--- config.mk ---
export PLATFORM = asap7
export DESIGN_NAME = predictor_sched
export DESIGN_NICKNAME = d
export VERILOG_FILES = /design/src/rtl/mpc_pkg.sv /design/src/rtl/mpc_period_tick.sv /design/src/rtl/predictor_sched.sv
export SDC_FILE = /design/constraint.sdc
export NUM_CORES = 1
export LEC_CHECK = 0
export ABC_AREA = 0
export BUFFER_PORTS_ARGS = -buffer_cell BUFx2_ASAP7_75t_R
export CORE_MARGIN = 0.75
export CORE_UTILIZATION = 29
export CORNER = TC
export CTS_CLUSTER_DIAMETER = 40
export DETAILED_ROUTE_END_ITERATION = 10
export MAX_ROUTING_LAYER = M5
export SETUP_SLACK_MARGIN = 15.0
export SLEW_MARGIN = 40
export SYNTH_ARGS = -nofsm -noshare
export SYNTH_HDL_FRONTEND = slang
export SYNTH_SLANG_ARGS = --single-unit
--- constraint.sdc ---
# times in ps, capacitances in fF
create_clock -name clk_1 -period 520 [get_ports clk_1]
set_clock_uncertainty 20 [all_clocks]
set_input_delay 78 -clock clk_1 [delete_from_list [all_inputs] [get_ports clk_1]]
set_output_delay 78 -clock clk_1 [all_outputs]
set_load 0.5 [all_outputs]
--- src/rtl/mpc_pkg.sv ---
// Shared types and defaults for the MPC controller blocks (Q32.32 data path).
// Pure declarations; no latency, no flow control.
package mpc_pkg;

    localparam int DEF_DATA_W         = 64;
    localparam int FRAC_W             = 32;
    localparam int DEF_PERIOD_CYCLES  = 1000;
    localparam int DEF_TIMEOUT_CYCLES = 64;

    typedef enum logic [1:0] {
        IDLE = 2'd0,
        RUN  = 2'd1,
        DONE = 2'd2
    } state_t;

endpackage

--- src/rtl/mpc_period_tick.sv ---
// Control-period counter: counts enabled cycles 0..PERIOD_CYCLES-1 and flags the last one.
// tick is combinational in the final enabled cycle; no backpressure, counter free-runs.
module mpc_period_tick
    import mpc_pkg::*;
#(
    parameter int PERIOD_CYCLES = DEF_PERIOD_CYCLES
) (
    input  logic clk,
    input  logic rst_n,
    input  logic ce,
    output logic tick
);

    localparam int CW = (PERIOD_CYCLES > 1) ? $clog2(PERIOD_CYCLES) : 1;
    localparam logic [CW-1:0] LAST = CW'(PERIOD_CYCLES - 1);

    logic [CW-1:0] count;

    assign tick = ce && (count == LAST);

    always_ff @(posedge clk or negedge rst_n) begin
        if (!rst_n) begin
            count <= '0;
        end else if (ce) begin
            count <= tick ? '0 : count + CW'(1);
        end
    end

endmodule

--- src/rtl/predictor_sched.sv ---
// Runs one predictor (ap_ctrl_hs) transaction per control tick on a snapshot of xhat/uk.
// Start at tick+1, yhat_valid at done+1; ticks while busy are dropped and flagged as overrun.
module predictor_sched
    import mpc_pkg::*;
#(
    parameter int PERIOD_CYCLES  = DEF_PERIOD_CYCLES,
    parameter int TIMEOUT_CYCLES = DEF_TIMEOUT_CYCLES,
    parameter int DATA_W         = DEF_DATA_W
) (
    input  logic              clk_1,
    input  logic              ap_rst_n,
    input  logic              ce_1,
    input  logic              period_en,
    input  logic              err_clr,
    input  logic [DATA_W-1:0] xhat0_in,
    input  logic [DATA_W-1:0] xhat1_in,
    input  logic [DATA_W-1:0] uk_in,
    output logic              pred_ap_start,
    input  logic              pred_ap_done,
    input  logic              pred_ap_ready,
    input  logic              pred_ap_idle,
    input  logic              pred_xhat_address0,
    input  logic              pred_xhat_address1,
    input  logic              pred_xhat_ce0,
    input  logic              pred_xhat_ce1,
    output logic [DATA_W-1:0] pred_xhat_q0,
    output logic [DATA_W-1:0] pred_xhat_q1,
    output logic [DATA_W-1:0] pred_uk,
    input  logic [DATA_W-1:0] pred_yhat,
    input  logic              pred_yhat_ap_vld,
    output logic [DATA_W-1:0] yhat_out,
    output logic              yhat_valid,
    output logic              busy,
    output logic              overrun,
    output logic              timeout_err
);

    localparam int TW = $clog2(TIMEOUT_CYCLES + 1);
    localparam logic [TW-1:0] T_LAST = TW'(TIMEOUT_CYCLES - 1);

    state_t            state;
    state_t            state_nxt;
    logic              tick;
    logic              launch;
    logic              run_done;
    logic              run_tmo;
    logic [TW-1:0]     tcnt;
    logic [DATA_W-1:0] snap_x0;
    logic [DATA_W-1:0] snap_x1;
    logic [DATA_W-1:0] snap_uk;
    logic [DATA_W-1:0] yhat_hold;

    // ready coincides with done on this core and idle carries no extra information.
    logic unused_hs;
    assign unused_hs = pred_ap_ready ^ pred_ap_idle;

    mpc_period_tick #(
        .PERIOD_CYCLES(PERIOD_CYCLES)
    ) u_period_tick (
        .clk  (clk_1),
        .rst_n(ap_rst_n),
        .ce   (ce_1),
        .tick (tick)
    );

    always_comb begin
        state_nxt = state;
        launch    = 1'b0;
        run_done  = 1'b0;
        run_tmo   = 1'b0;
        case (state)
            IDLE: begin
                if (tick && period_en) begin
                    launch    = 1'b1;
                    state_nxt = RUN;
                end
            end
            RUN: begin
                if (pred_ap_done) begin
                    run_done  = 1'b1;
                    state_nxt = DONE;
                end else if (tcnt == T_LAST) begin
                    run_tmo   = 1'b1;
                    state_nxt = IDLE;
                end
            end
            DONE:    state_nxt = IDLE;
            default: state_nxt = IDLE;
        endcase
    end

    always_ff @(posedge clk_1 or negedge ap_rst_n) begin
        if (!ap_rst_n) begin
            state <= IDLE;
        end else begin
            state <= state_nxt;
        end
    end

    always_ff @(posedge clk_1 or negedge ap_rst_n) begin
        if (!ap_rst_n) begin
            snap_x0 <= '0;
            snap_x1 <= '0;
            snap_uk <= '0;
        end else if (launch) begin
            snap_x0 <= xhat0_in;
            snap_x1 <= xhat1_in;
            snap_uk <= uk_in;
        end
    end

    // Counts RUN cycles; any exit from RUN leaves it at zero for the next transaction.
    always_ff @(posedge clk_1 or negedge ap_rst_n) begin
        if (!ap_rst_n) begin
            tcnt <= '0;
        end else if ((state == RUN) && !run_done && !run_tmo) begin
            tcnt <= tcnt + TW'(1);
        end else begin
            tcnt <= '0;
        end
    end

    // yhat_vld may coincide with done, so bypass the holding register to meet done+1.
    always_ff @(posedge clk_1 or negedge ap_rst_n) begin
        if (!ap_rst_n) begin
            yhat_hold <= '0;
            yhat_out  <= '0;
        end else begin
            if ((state == RUN) && pred_yhat_ap_vld) begin
                yhat_hold <= pred_yhat;
            end
            if (run_done) begin
                yhat_out <= pred_yhat_ap_vld ? pred_yhat : yhat_hold;
            end
        end
    end

    always_ff @(posedge clk_1 or negedge ap_rst_n) begin
        if (!ap_rst_n) begin
            pred_xhat_q0 <= '0;
            pred_xhat_q1 <= '0;
        end else begin
            if (pred_xhat_ce0) begin
                pred_xhat_q0 <= pred_xhat_address0 ? snap_x1 : snap_x0;
            end
            if (pred_xhat_ce1) begin
                pred_xhat_q1 <= pred_xhat_address1 ? snap_x1 : snap_x0;
            end
        end
    end

    always_ff @(posedge clk_1 or negedge ap_rst_n) begin
        if (!ap_rst_n) begin
            overrun     <= 1'b0;
            timeout_err <= 1'b0;
        end else begin
            if (tick && (state != IDLE)) begin
                overrun <= 1'b1;
            end else if (err_clr) begin
                overrun <= 1'b0;
            end
            if (run_tmo) begin
                timeout_err <= 1'b1;
            end else if (err_clr) begin
                timeout_err <= 1'b0;
            end
        end
    end

    assign pred_ap_start = (state == RUN);
    assign busy          = (state != IDLE);
    assign yhat_valid    = (state == DONE);
    assign pred_uk       = snap_uk;

endmodule

# Word-level counts from Yosys, hierarchy flattened
# Index checks and enable logic that the tools add are counted.
# word_totals
regBits,469
latchBits,0
mem_bits_rw,0
romBits,0
input_bits,269
out_inout_bits,261
mem_count,0
# op_classes
addsub,2
n_mul,0
div,0
n_lt_le_gt_ge,0
eq_ne,6
shifts,0
mux,19
n_bitwise,0
n_reduce_logical,13
# op_table
operator,n
two-way mux 64 bit,3
"adder 10 x 1 -> 10 bit, second input constant",1
"== test 10 bit, second input constant",1
two-way mux 1 bit,10
two-way mux 10 bit,1
"adder 7 x 1 -> 7 bit, second input constant",1
"== test 7 x 6 -> 1 bit, second input constant",1
two-way mux 7 bit,1
logical AND 1 bit,6
two-way mux 2 bit,3
nonzero test 2 bit,3
one-hot mux 2 bit (2 select lines),1
"!= test 3 x 1 -> 1 bit, second input constant",1
"== test 2 x 1 -> 1 bit, second input constant",1
"== test 2 bit, second input constant",1
zero test 1 bit,2
zero test 2 bit,1
"!= test 2 bit, second input constant",1
AND reduction 2 bit,1

# Longest topological paths before layout
# Gate-level depths: netlist of run 1.
# depth
word_depth,7
depth_mapped,7

# Modules after synthesis
# A second synthesis of run 1 with hierarchy kept.
# unflattened
cells_unflattened,2248
hier_area_um2,326.009
# modules_own_cells
module,n_inst,cells_each,area_each_um2,seq_area_each_um2
predictor_sched,1,2204,318.631,173.998
mpc_period_tick,1,44,7.377,3.791

# Worst setup path after synthesis of run 1
# OpenSTA, ideal clock, no wires.
# synth_timing
kind,register to register
startpoint,reg u_period_tick.count[4]
endpoint,reg snap_x0[39]
setup_ps,18.8
t_arrival_ps,248.2
t_required_ps,481.2
slack_ps,232.9
path_stages_with_launch,7
path_cell_list,DFFASRHQNx1 AND2x4 AND5x2 BUFx4f BUFx6f AO21x1 OA21x2
# synth_via
elab_chain_cells,5
# synth_rtl
item,line,source
"start, declared",mpc_period_tick.sv:17,logic [CW-1:0] count;
"start signal, assigned",mpc_period_tick.sv:25,count <= tick ? '0 : count + CW'(1);
== test 10 bit,mpc_period_tick.sv:19,assign tick = ce && (count == LAST);
logical AND 1 bit,mpc_period_tick.sv:19,
logical AND 1 bit,predictor_sched.sv:73,if (tick && period_en) begin
two-way mux 1 bit,predictor_sched.sv:73,
two-way mux 1 bit,predictor_sched.sv:71,case (state)
"end signal, assigned",predictor_sched.sv:106,snap_x0 <= xhat0_in;
"end, declared",predictor_sched.sv:48,logic [DATA_W-1:0] snap_x0;
# Every way passes these cells.
# A chain may end at the register's enable or synchronous reset.

# Final worst setup path of run 1
# layout_timing
startpoint,reg u_period_tick.count[4]
endpoint,reg snap_x0[35]
# Same word-level chain as after synthesis.

==> run metrics, run 1 <==
total number of H-tree levels=1; leakage power=0.348 uW; Reg area=around 180 sq um; final worst path period share=0.793; pwr/cell area=between 6000 and 7000 mW/mm^2; DP Area=between 300 and 400 sq um; M2 WL=3360 microns; cell taking the most area after synthesis=DFFASRHQNx1; post-synth top area share=0.550; via count=26500; vias in the first global route=between 20000 and 25000; first-pass GRT wire length=13600 microns; most common cell after layout, fill and taps aside=BUFx2; mapped cell area=323 sq um; largest fanout on the critical path=between 70 and 80; worst slew pin tran=169 ps; latest clock arrival within the worst-skew pair=approximately 110 ps; final hold vios=0; GRT Total Usage=0.112; post-route ant nets=0; outcome=finished clean; clock buffer depth=3; Detail Route M3 WL=approximately 4200 microns; DRC=0; Post-Synthesis Cells=2192; Sink Count=~470; Initial DRC Count=approximately 580; clock transition at the registers of the reported paths=between 15 and 20 ps; Arrival @ worst endpoint=~470 ps; TritonCTS Buffers=28; cell area after layout=approximately 440 sq um; PortBufs=around 530; Antenna diodes=0; Worst Path Class, Setup=register to register; Final Critical Period=412 ps; routability-driven placement congestion ratio=roughly 0.59; die height=34.9 microns; DR WL/cell=approximately 2.2 microns; Die W=~35 microns; FILL cells=around 5400; final setup violating endpoints=0; RSZ-0062 raised after global routing=false; fraction of layout cells with a size suffix above 1=0.461; WL M4=between 1000 and 1500 microns; Site Rows=123; first drt pass iteration count=5; CTS root buf=BUFx8; YS warnings=1; Netlist cell types=31; Slew HR=0.472; Setup Fix Bufs, Post-CTS=0; CTS tree=built; Nets=roughly 4000; initial core utilization=0.292; grt ovf=0; post-synthesis sequential area ratio=0.550; Fin Hold WS=about 9.0 ps; Core Footprint=~0.0011 sq mm; Avg Inst Size Synth=between 0.1 and 0.15 sq um; area of the multi-input gates=~110 sq um; most frequent cells in the layout=BUFx2, DFFASRHQNx1, TIEHIx1; final wirelength=~8900 microns; setup tns final=0 ps; worst path required time=slightly below 600 ps; Worst Hold Class=input port to register; Post-DP HPWL=5750 microns; CP endpoint kind=register; Slew Limit Fails=0; I/O pin total=530; CP Launch Type=register; maxcap violations=0; FMAX=2430 MHz; Synth Register Bits=between 400 and 500; vias per cell=about 6.5; Worst VDD drop=around 0.0031 V; Synth area leaders=DFFASRHQNx1, AO21x1, OA21x2; Syn-to-layout area delta=37.2%; largest net degree at the start of global routing=129; full die area=~0.0012 sq mm
## registers in the layout, indices dropped and copies added (netlist names)
| signal | flops |
|---|---|
| pred_xhat_q1 | 64 |
| pred_xhat_q0 | 64 |
| overrun | 1 |
| timeout_err | 1 |
| state | 2 |
| snap_x0 | 64 |
| yhat_out | 64 |
| snap_x1 | 64 |
| tcnt | 7 |
| yhat_hold | 64 |
| pred_uk | 64 |
| u_period_tick.count | 10 |
## final timing paths
path / depth (start not counted) / endpoint / startpoint / slack (ps)
max: 7 / snap_x0[35] / u_period_tick.count[4] / 108
min: 5 / yhat_out[17] / pred_yhat[17] / 9
max reg2reg: 7 / snap_x0[35] / u_period_tick.count[4] / 108
min reg2reg: 1 / yhat_out[57] / yhat_out[57] / 37
max in group asynchronous: 5 / pred_xhat_q1[19] / ap_rst_n / 359
min in group asynchronous: 4 / pred_xhat_q1[58] / ap_rst_n / 11
## critical path, cell delays in order, from the launching register on
cell and delay, ps:
DFFASRHQNx1 85, AND2x4 31, AND5x2 45, BUFx10 38, BUFx24 40, AO21x1 36, OA21x2 22, BUFx2 17
## through the flow
step / std cells / util / total power, uW / worst slack (ps)
2_1_floorplan: 2660 / - / 1540 / 233
6_report: 4062 / 0.400 / 2670 / 108
3_5_place_dp: 3373 / 0.346 / 1730 / 159
4_1_cts: 4057 / 0.399 / 2680 / 135
5_1_grt: 4062 / 0.400 / 2760 / 94.4
3_3_place_gp: 3369 / 0.344 / 1720 / 147
## cell usage after synthesis, drive strengths merged
cell type / number
OA21: 258
NOR2: 5
AO32: 1
AND4: 2
OAI22: 1
TIEHI: 1
AOI21: 66
NAND2: 262
AND2: 10
OR4: 4
INV: 403
BUF: 161
OR3: 11
XOR2: 2
AO21: 322
NOR3: 1
XNOR2: 4
OA211: 192
DFFASRHQN: 469
AND5: 2
AND3: 7
OAI21: 4
OR5: 2
OR2: 2
## final cells by class
type                            count  area share
Tie cell                          469      0.0463
Multi-Input combinational cell   1158       0.257
Timing Repair Buffer             1203       0.209
Inverter                          403      0.0399
Sequential cell                   469       0.401
Tap cell                          308      0.0203
Clock buffer                       36      0.0230
Clock inverter                     16     0.00424
## report_power, final
part | switching (uW) | total, uW | internal [uW]
registers | 89.9 | 1060 | 975
clock network | 413 | 844 | 431
logic | 338 | 758 | 421
## metal layers
| layer | part of all wire | vias up | GRT usage |
|---|---|---|---|
| M7 | 0 | - | - |
| M2 | 0.38 | 14700 | 0.204 |
| M5 | 0.033 | 0 | 0.0173 |
| M3 | 0.47 | 1687 | 0.173 |
| M4 | 0.12 | 339 | 0.0270 |
| M6 | 0 | 0 | - |
| M1 | - | 9724 | - |
## repair_timing
action | CTS | global route
hold buffers | 632 | 0
setup endpoints to repair | 0 | 0
endpoints found under the hold margin | 411 | 0
## cell families (layout without fill, tap and decap cells)
logic type                count (synthesis)  in the layout  share of synthesized area
xor gates and xnor gates                  6              6                    0.00298
and+or+nand+nor                         308            308                     0.0852
buffers and inverters                   564           1658                     0.0977
AOI/OAI and AO/OA                       844            844                      0.264
DFF                                     469            469                      0.550
other                                     1            469                   0.000135
Power figures use the tool's default switching activity.
==> run 2: changes to the inputs <==
clock period = 416 ps   (was 520 ps; I/O delays follow)
==> run 2 against run 1 <==
- fmax rose by 7.2%
- die area unchanged
- routed wire length increased by 1.6%
- combinational power up 36%
- clock-buffer cell count is 6 higher
- design area is 3.1% higher
- sequential cell count did not move
- critical path type unchanged
- critical endpoint is now snap_x0[54]
==> run metrics, run 2 (synthesis gave the netlist of run 1 again) <==
outcome=finished clean; DR WL/cell=~2.1 microns; first-pass GRT wire length=13600 microns; total number of H-tree levels=1; FILL cells=around 5500; vias per cell=roughly 6.5; pwr/cell area=approximately 7400 mW/mm^2; I/O pin total=between 500 and 600; clock buffer depth=3; Worst Path Class, Setup=register to register; CTS root buf=BUFx8; final worst path period share=0.925; Worst VDD drop=~0.004 V; Core Footprint=0.00111 sq mm; FMAX=between 2000 and 3000 MHz; RSZ-0062 raised after global routing=false; GRT Total Usage=0.113; Worst Hold Class=input port to register; maxcap violations=0; die height=approximately 35 microns; Syn-to-layout area delta=41.5%; routability-driven placement congestion ratio=about 0.59; clock transition at the registers of the reported paths=between 15 and 20 ps; worst path required time=490 ps; final hold vios=0; initial core utilization=0.292; PortBufs=around 530; vias in the first global route=24700; Final Util=0.413; Nets=between 4000 and 5000; Slew Limit Fails=0; largest fanout on the critical path=around 70; fraction of layout cells with a size suffix above 1=0.486; Arrival @ worst endpoint=about 460 ps; leakage power=about 0.37 uW; grt ovf=0; final wirelength=about 9100 microns; Antenna diodes=0; Initial DRC Count=slightly above 700; post-route ant nets=0; most frequent cells in the layout=BUFx2, DFFASRHQNx1, TIEHIx1; full die area=0.00122 sq mm; final setup violating endpoints=0; CP endpoint kind=register; setup tns final=0 ps; most common cell after layout, fill and taps aside=BUFx2; first drt pass iteration count=4; cell area after layout=457 sq um; Site Rows=~120; CTS tree=built; via count=~27000; Slew HR=0.430; Final Critical Period=roughly 380 ps; DRC=0; latest clock arrival within the worst-skew pair=107 ps; DP Area=between 300 and 400 sq um; Sink Count=between 400 and 500; Die W=around 35 microns; worst slew pin tran=about 180 ps; Post-DP HPWL=between 5000 and 6000 microns; largest net degree at the start of global routing=120; CP Launch Type=register; TritonCTS Buffers=28
run 2: cell types whose count changed in the layout (fill, tap and decap cells not counted), sizes merged:
cell,change
INV,-9
BUF,+198
run 2: area by class of cell:
cell class	count	area [sq um]	share of cell area
tie cells	469	20.5	0.0449
flip-flops and latches	469	178	0.389
clock buffers	42	10.8	0.0237
multi-input cells	1158	114	0.249
clock inverters	7	1.15	0.00252
well taps	308	8.98	0.0196
inverters	403	17.7	0.0386
repair buffers	1395	107	0.233
run 2: through the flow:
| step | std cells | hold WS, ps | setup slack [ps] | total power [uW] |
|---|---|---|---|---|
| after floorplan | 2660 | 21.2 | 129 | 1920 |
| after global placement | 3392 | 37.7 | 60.5 | 2160 |
| after detailed placement | 3392 | 37.7 | 58.6 | 2160 |
| final | 4251 | 4.48 | 31.4 | 3410 |
| after CTS | 4132 | -40.8 | 27.4 | 3370 |
| after global routing | 4251 | 0.0962 | 19.7 | 3520 |
run 2: what timing repair did:
item,CTS,global route
hold buffers,691,104
setup buffers,0,9
endpoints found under the hold margin,423,74
endpoints found under the setup margin,0,61
run 2: metal layers:
layer	global-route usage	wire length (microns)	up-vias
M3	0.176	4360	1894
M1	-	-	10100
M5	0.0181	291	0
M6	-	0	0
M2	0.202	3310	15100
M4	0.0284	1090	336
M7	-	0	-
run 2: worst max-delay path, cell delays in order, from the launching register on:
cell and delay, ps:
DFFASRHQNx1 79, NOR3x1 23, AND4x2 51, NAND2x2 16, BUFx10 29, BUFx24 34, OA21x2 50, BUFx2 20
run 2: path summary, 6_finish.rpt:
| check | from | to | slack, ps | cells after the start |
|---|---|---|---|---|
| max | u_period_tick.count[2] | snap_x0[54] | 31 | 7 |
| min | pred_xhat_ce0 | pred_xhat_q0[22] | 4 | 4 |
| max reg2reg | u_period_tick.count[2] | snap_x0[54] | 31 | 7 |
| min reg2reg | yhat_out[31] | yhat_out[31] | 37 | 1 |
| max in group asynchronous | ap_rst_n | snap_x1[30] | 301 | 4 |
| min in group asynchronous | ap_rst_n | u_period_tick.count[6] | 11 | 4 |
run 2: where the power goes:
| part | internal (uW) | switching (uW) | total [uW] |
|---|---|---|---|
| combinational | 585 | 449 | 1030 |
| sequential | 1220 | 106 | 1320 |
| clock | 551 | 497 | 1050 |
| total | 2360 | 1050 | 3410 |
==> run 3: changes to the inputs <==
CTS_BUF_LIST = BUFx4_ASAP7_75t_R BUFx8_ASAP7_75t_R   (was not set)
==> run 3 against run 2 <==
- critical endpoint is now snap_x1[34]
- via count about the same
- routed wire length up 1.1%
- core utilization up 0.21 points
- fmax up 3.3%
- cell count up 0.73%
- non-clock buffer count down 22
- critical path depth up 1
- die area unchanged
- largest cell class unchanged
- sequential cell count unchanged
- sequential share of layout area down 0.20 points
- global-route usage up 0.22 points
- worst hold slack better by 2.2 ps
==> run metrics, run 3 (synthesis gave the netlist of run 1 again) <==
outcome=finished clean; Worst Hold Path EP=yhat_out[16]; M3 Track Usage GR=0.177; final wirelength=just over 9000 microns; vias in the first global route=25000; leakage power=between 0.3 and 0.4 uW; vias per cell=~6.4; Nets=approximately 4200; reg-to-reg endpoint=snap_x1[34]; grt ovf=0; first-pass GRT wire length=between 10000 and 15000 microns; die height=34.9 microns; PortBufs=527; fraction of layout cells with a size suffix above 1=0.490; final hold vios=0; CTS tree=built; I/O pin total=530; critical hold path startpoint=pred_yhat[16]; initial core utilization=0.292; Core Footprint=0.00111 sq mm; GRT Total Usage=0.115; largest net degree at the start of global routing=between 100 and 150; clock buffer depth=3; Initial DRC Count=approximately 640; CTS root buf=BUFx8; worst hold path depth=5; Arrival @ worst endpoint=between 400 and 500 ps; WL M4=roughly 1100 microns; maxcap violations=0; Slew HR=0.205; Detail Route M3 WL=approximately 4400 microns; Final Critical Period=around 370 ps; Pwr Total=about 3600 uW; Site Rows=between 100 and 150; TritonCTS Buffers=59; RSZ-0062 raised after global routing=false; R2R Setup Slk=44 ps; first drt pass iteration count=4; M2 WL=around 3300 microns; Slew Limit Fails=0; Die W=approximately 35 microns; via count=27500; DR WL/cell=roughly 2.1 microns; Worst Path Class, Setup=register to register; GR Util M2=0.204; CP Launch Type=register; total number of H-tree levels=2; Worst VDD drop=around 0.0033 V; setup tns final=0 ps; Post-DP HPWL=5850 microns; reg2reg start=u_period_tick.count[2]; Syn-to-layout area delta=42.2%; Worst R2R Path Depth=8; clock transition at the registers of the reported paths=~15 ps; post-route ant nets=0; FMAX=approximately 2700 MHz; Antenna diodes=0; Worst Hold Class=input port to register; latest clock arrival within the worst-skew pair=roughly 96 ps; most common cell after layout, fill and taps aside=BUFx2; Sink Count=469; DRC=0; pwr/cell area=7730 mW/mm^2; GR peak layer=M2; most frequent cells in the layout=BUFx2, DFFASRHQNx1, TIEHIx1; worst path required time=between 400 and 500 ps; M4 Use GR=0.0307; routability-driven placement congestion ratio=about 0.59; CP endpoint kind=register; worst slew pin tran=around 250 ps; largest fanout on the critical path=between 70 and 80; full die area=0.00122 sq mm; final worst path period share=0.895; final setup violating endpoints=0
[run 3: changes by cell type in the layout (fill, tap and decap cells not counted), sizes merged]
cell,previous run,this run
BUF,1437,1468
CKINVDC,2,1
INV,408,409
[run 3: worst max path at each step]
stage               cells past startpoint     endpoint                   start  slack, ps
floorplan                               6  snap_x0[39]  u_period_tick.count[4]        129
global placement                        5  pred_uk[63]  u_period_tick.count[2]         61
detailed placement                      5   pred_uk[8]  u_period_tick.count[2]         59
CTS                                     6  pred_uk[63]  u_period_tick.count[2]         41
global route                            8  snap_x1[32]  u_period_tick.count[2]         39
finish                                  8  snap_x1[34]  u_period_tick.count[2]         44
[run 3: power by group]
| part | switching, uW | internal, uW | leakage [uW] |
|---|---|---|---|
| registers | 106 | 1220 | 0.0760 |
| clock network | 507 | 687 | 0.0208 |
| logic | 447 | 582 | 0.274 |
| total | 1060 | 2490 | 0.371 |
[run 3: what timing repair did]
item	CTS	global route
endpoints found under the hold margin	419	56
setup buffers	0	12
setup endpoints to repair	0	60
hold buffers	702	67
[run 3: cell type report]
type	instances	area [sq um]
flip-flops and latches	469	178
tie cells	469	20.5
fillers	5504	649
repair buffers	1373	105
inverters	403	17.7
well taps	308	8.98
multi-input cells	1158	114
clock buffers	95	14.9
clock inverters	7	0.889
[run 3: critical path: stages (launching register included)]
cell and delay (ps):
DFFASRHQNx1 78, NOR3x1 23, AND4x2 45, BUFx3 23, NAND2x2 12, BUFx10 28, BUFx24 36, OA21x2 43
BUFx2 19
[run 3: per-layer routing]
metal | part of all wire | vias up
M1 | - | 10100
M2 | 0.36 | 15000
M3 | 0.48 | 1907
M4 | 0.12 | 380
M5 | 0.035 | 0
M6 | 0 | 0
M7 | 0 | -
[run 3: stage by stage]
stage | util | cells | worst slack [ps] | hold slack (ps) | cell area (sq um)
finish | 0.415 | 4282 | 43.8 | 6.68 | 460
global route | 0.415 | 4282 | 39.3 | -0.0657 | 460
floorplan | - | 2660 | 129 | 21.2 | 344
detailed placement | 0.347 | 3392 | 58.6 | 37.7 | 384
global placement | 0.347 | 3392 | 60.5 | 37.7 | 384
CTS | 0.407 | 4196 | 40.9 | -34.8 | 451
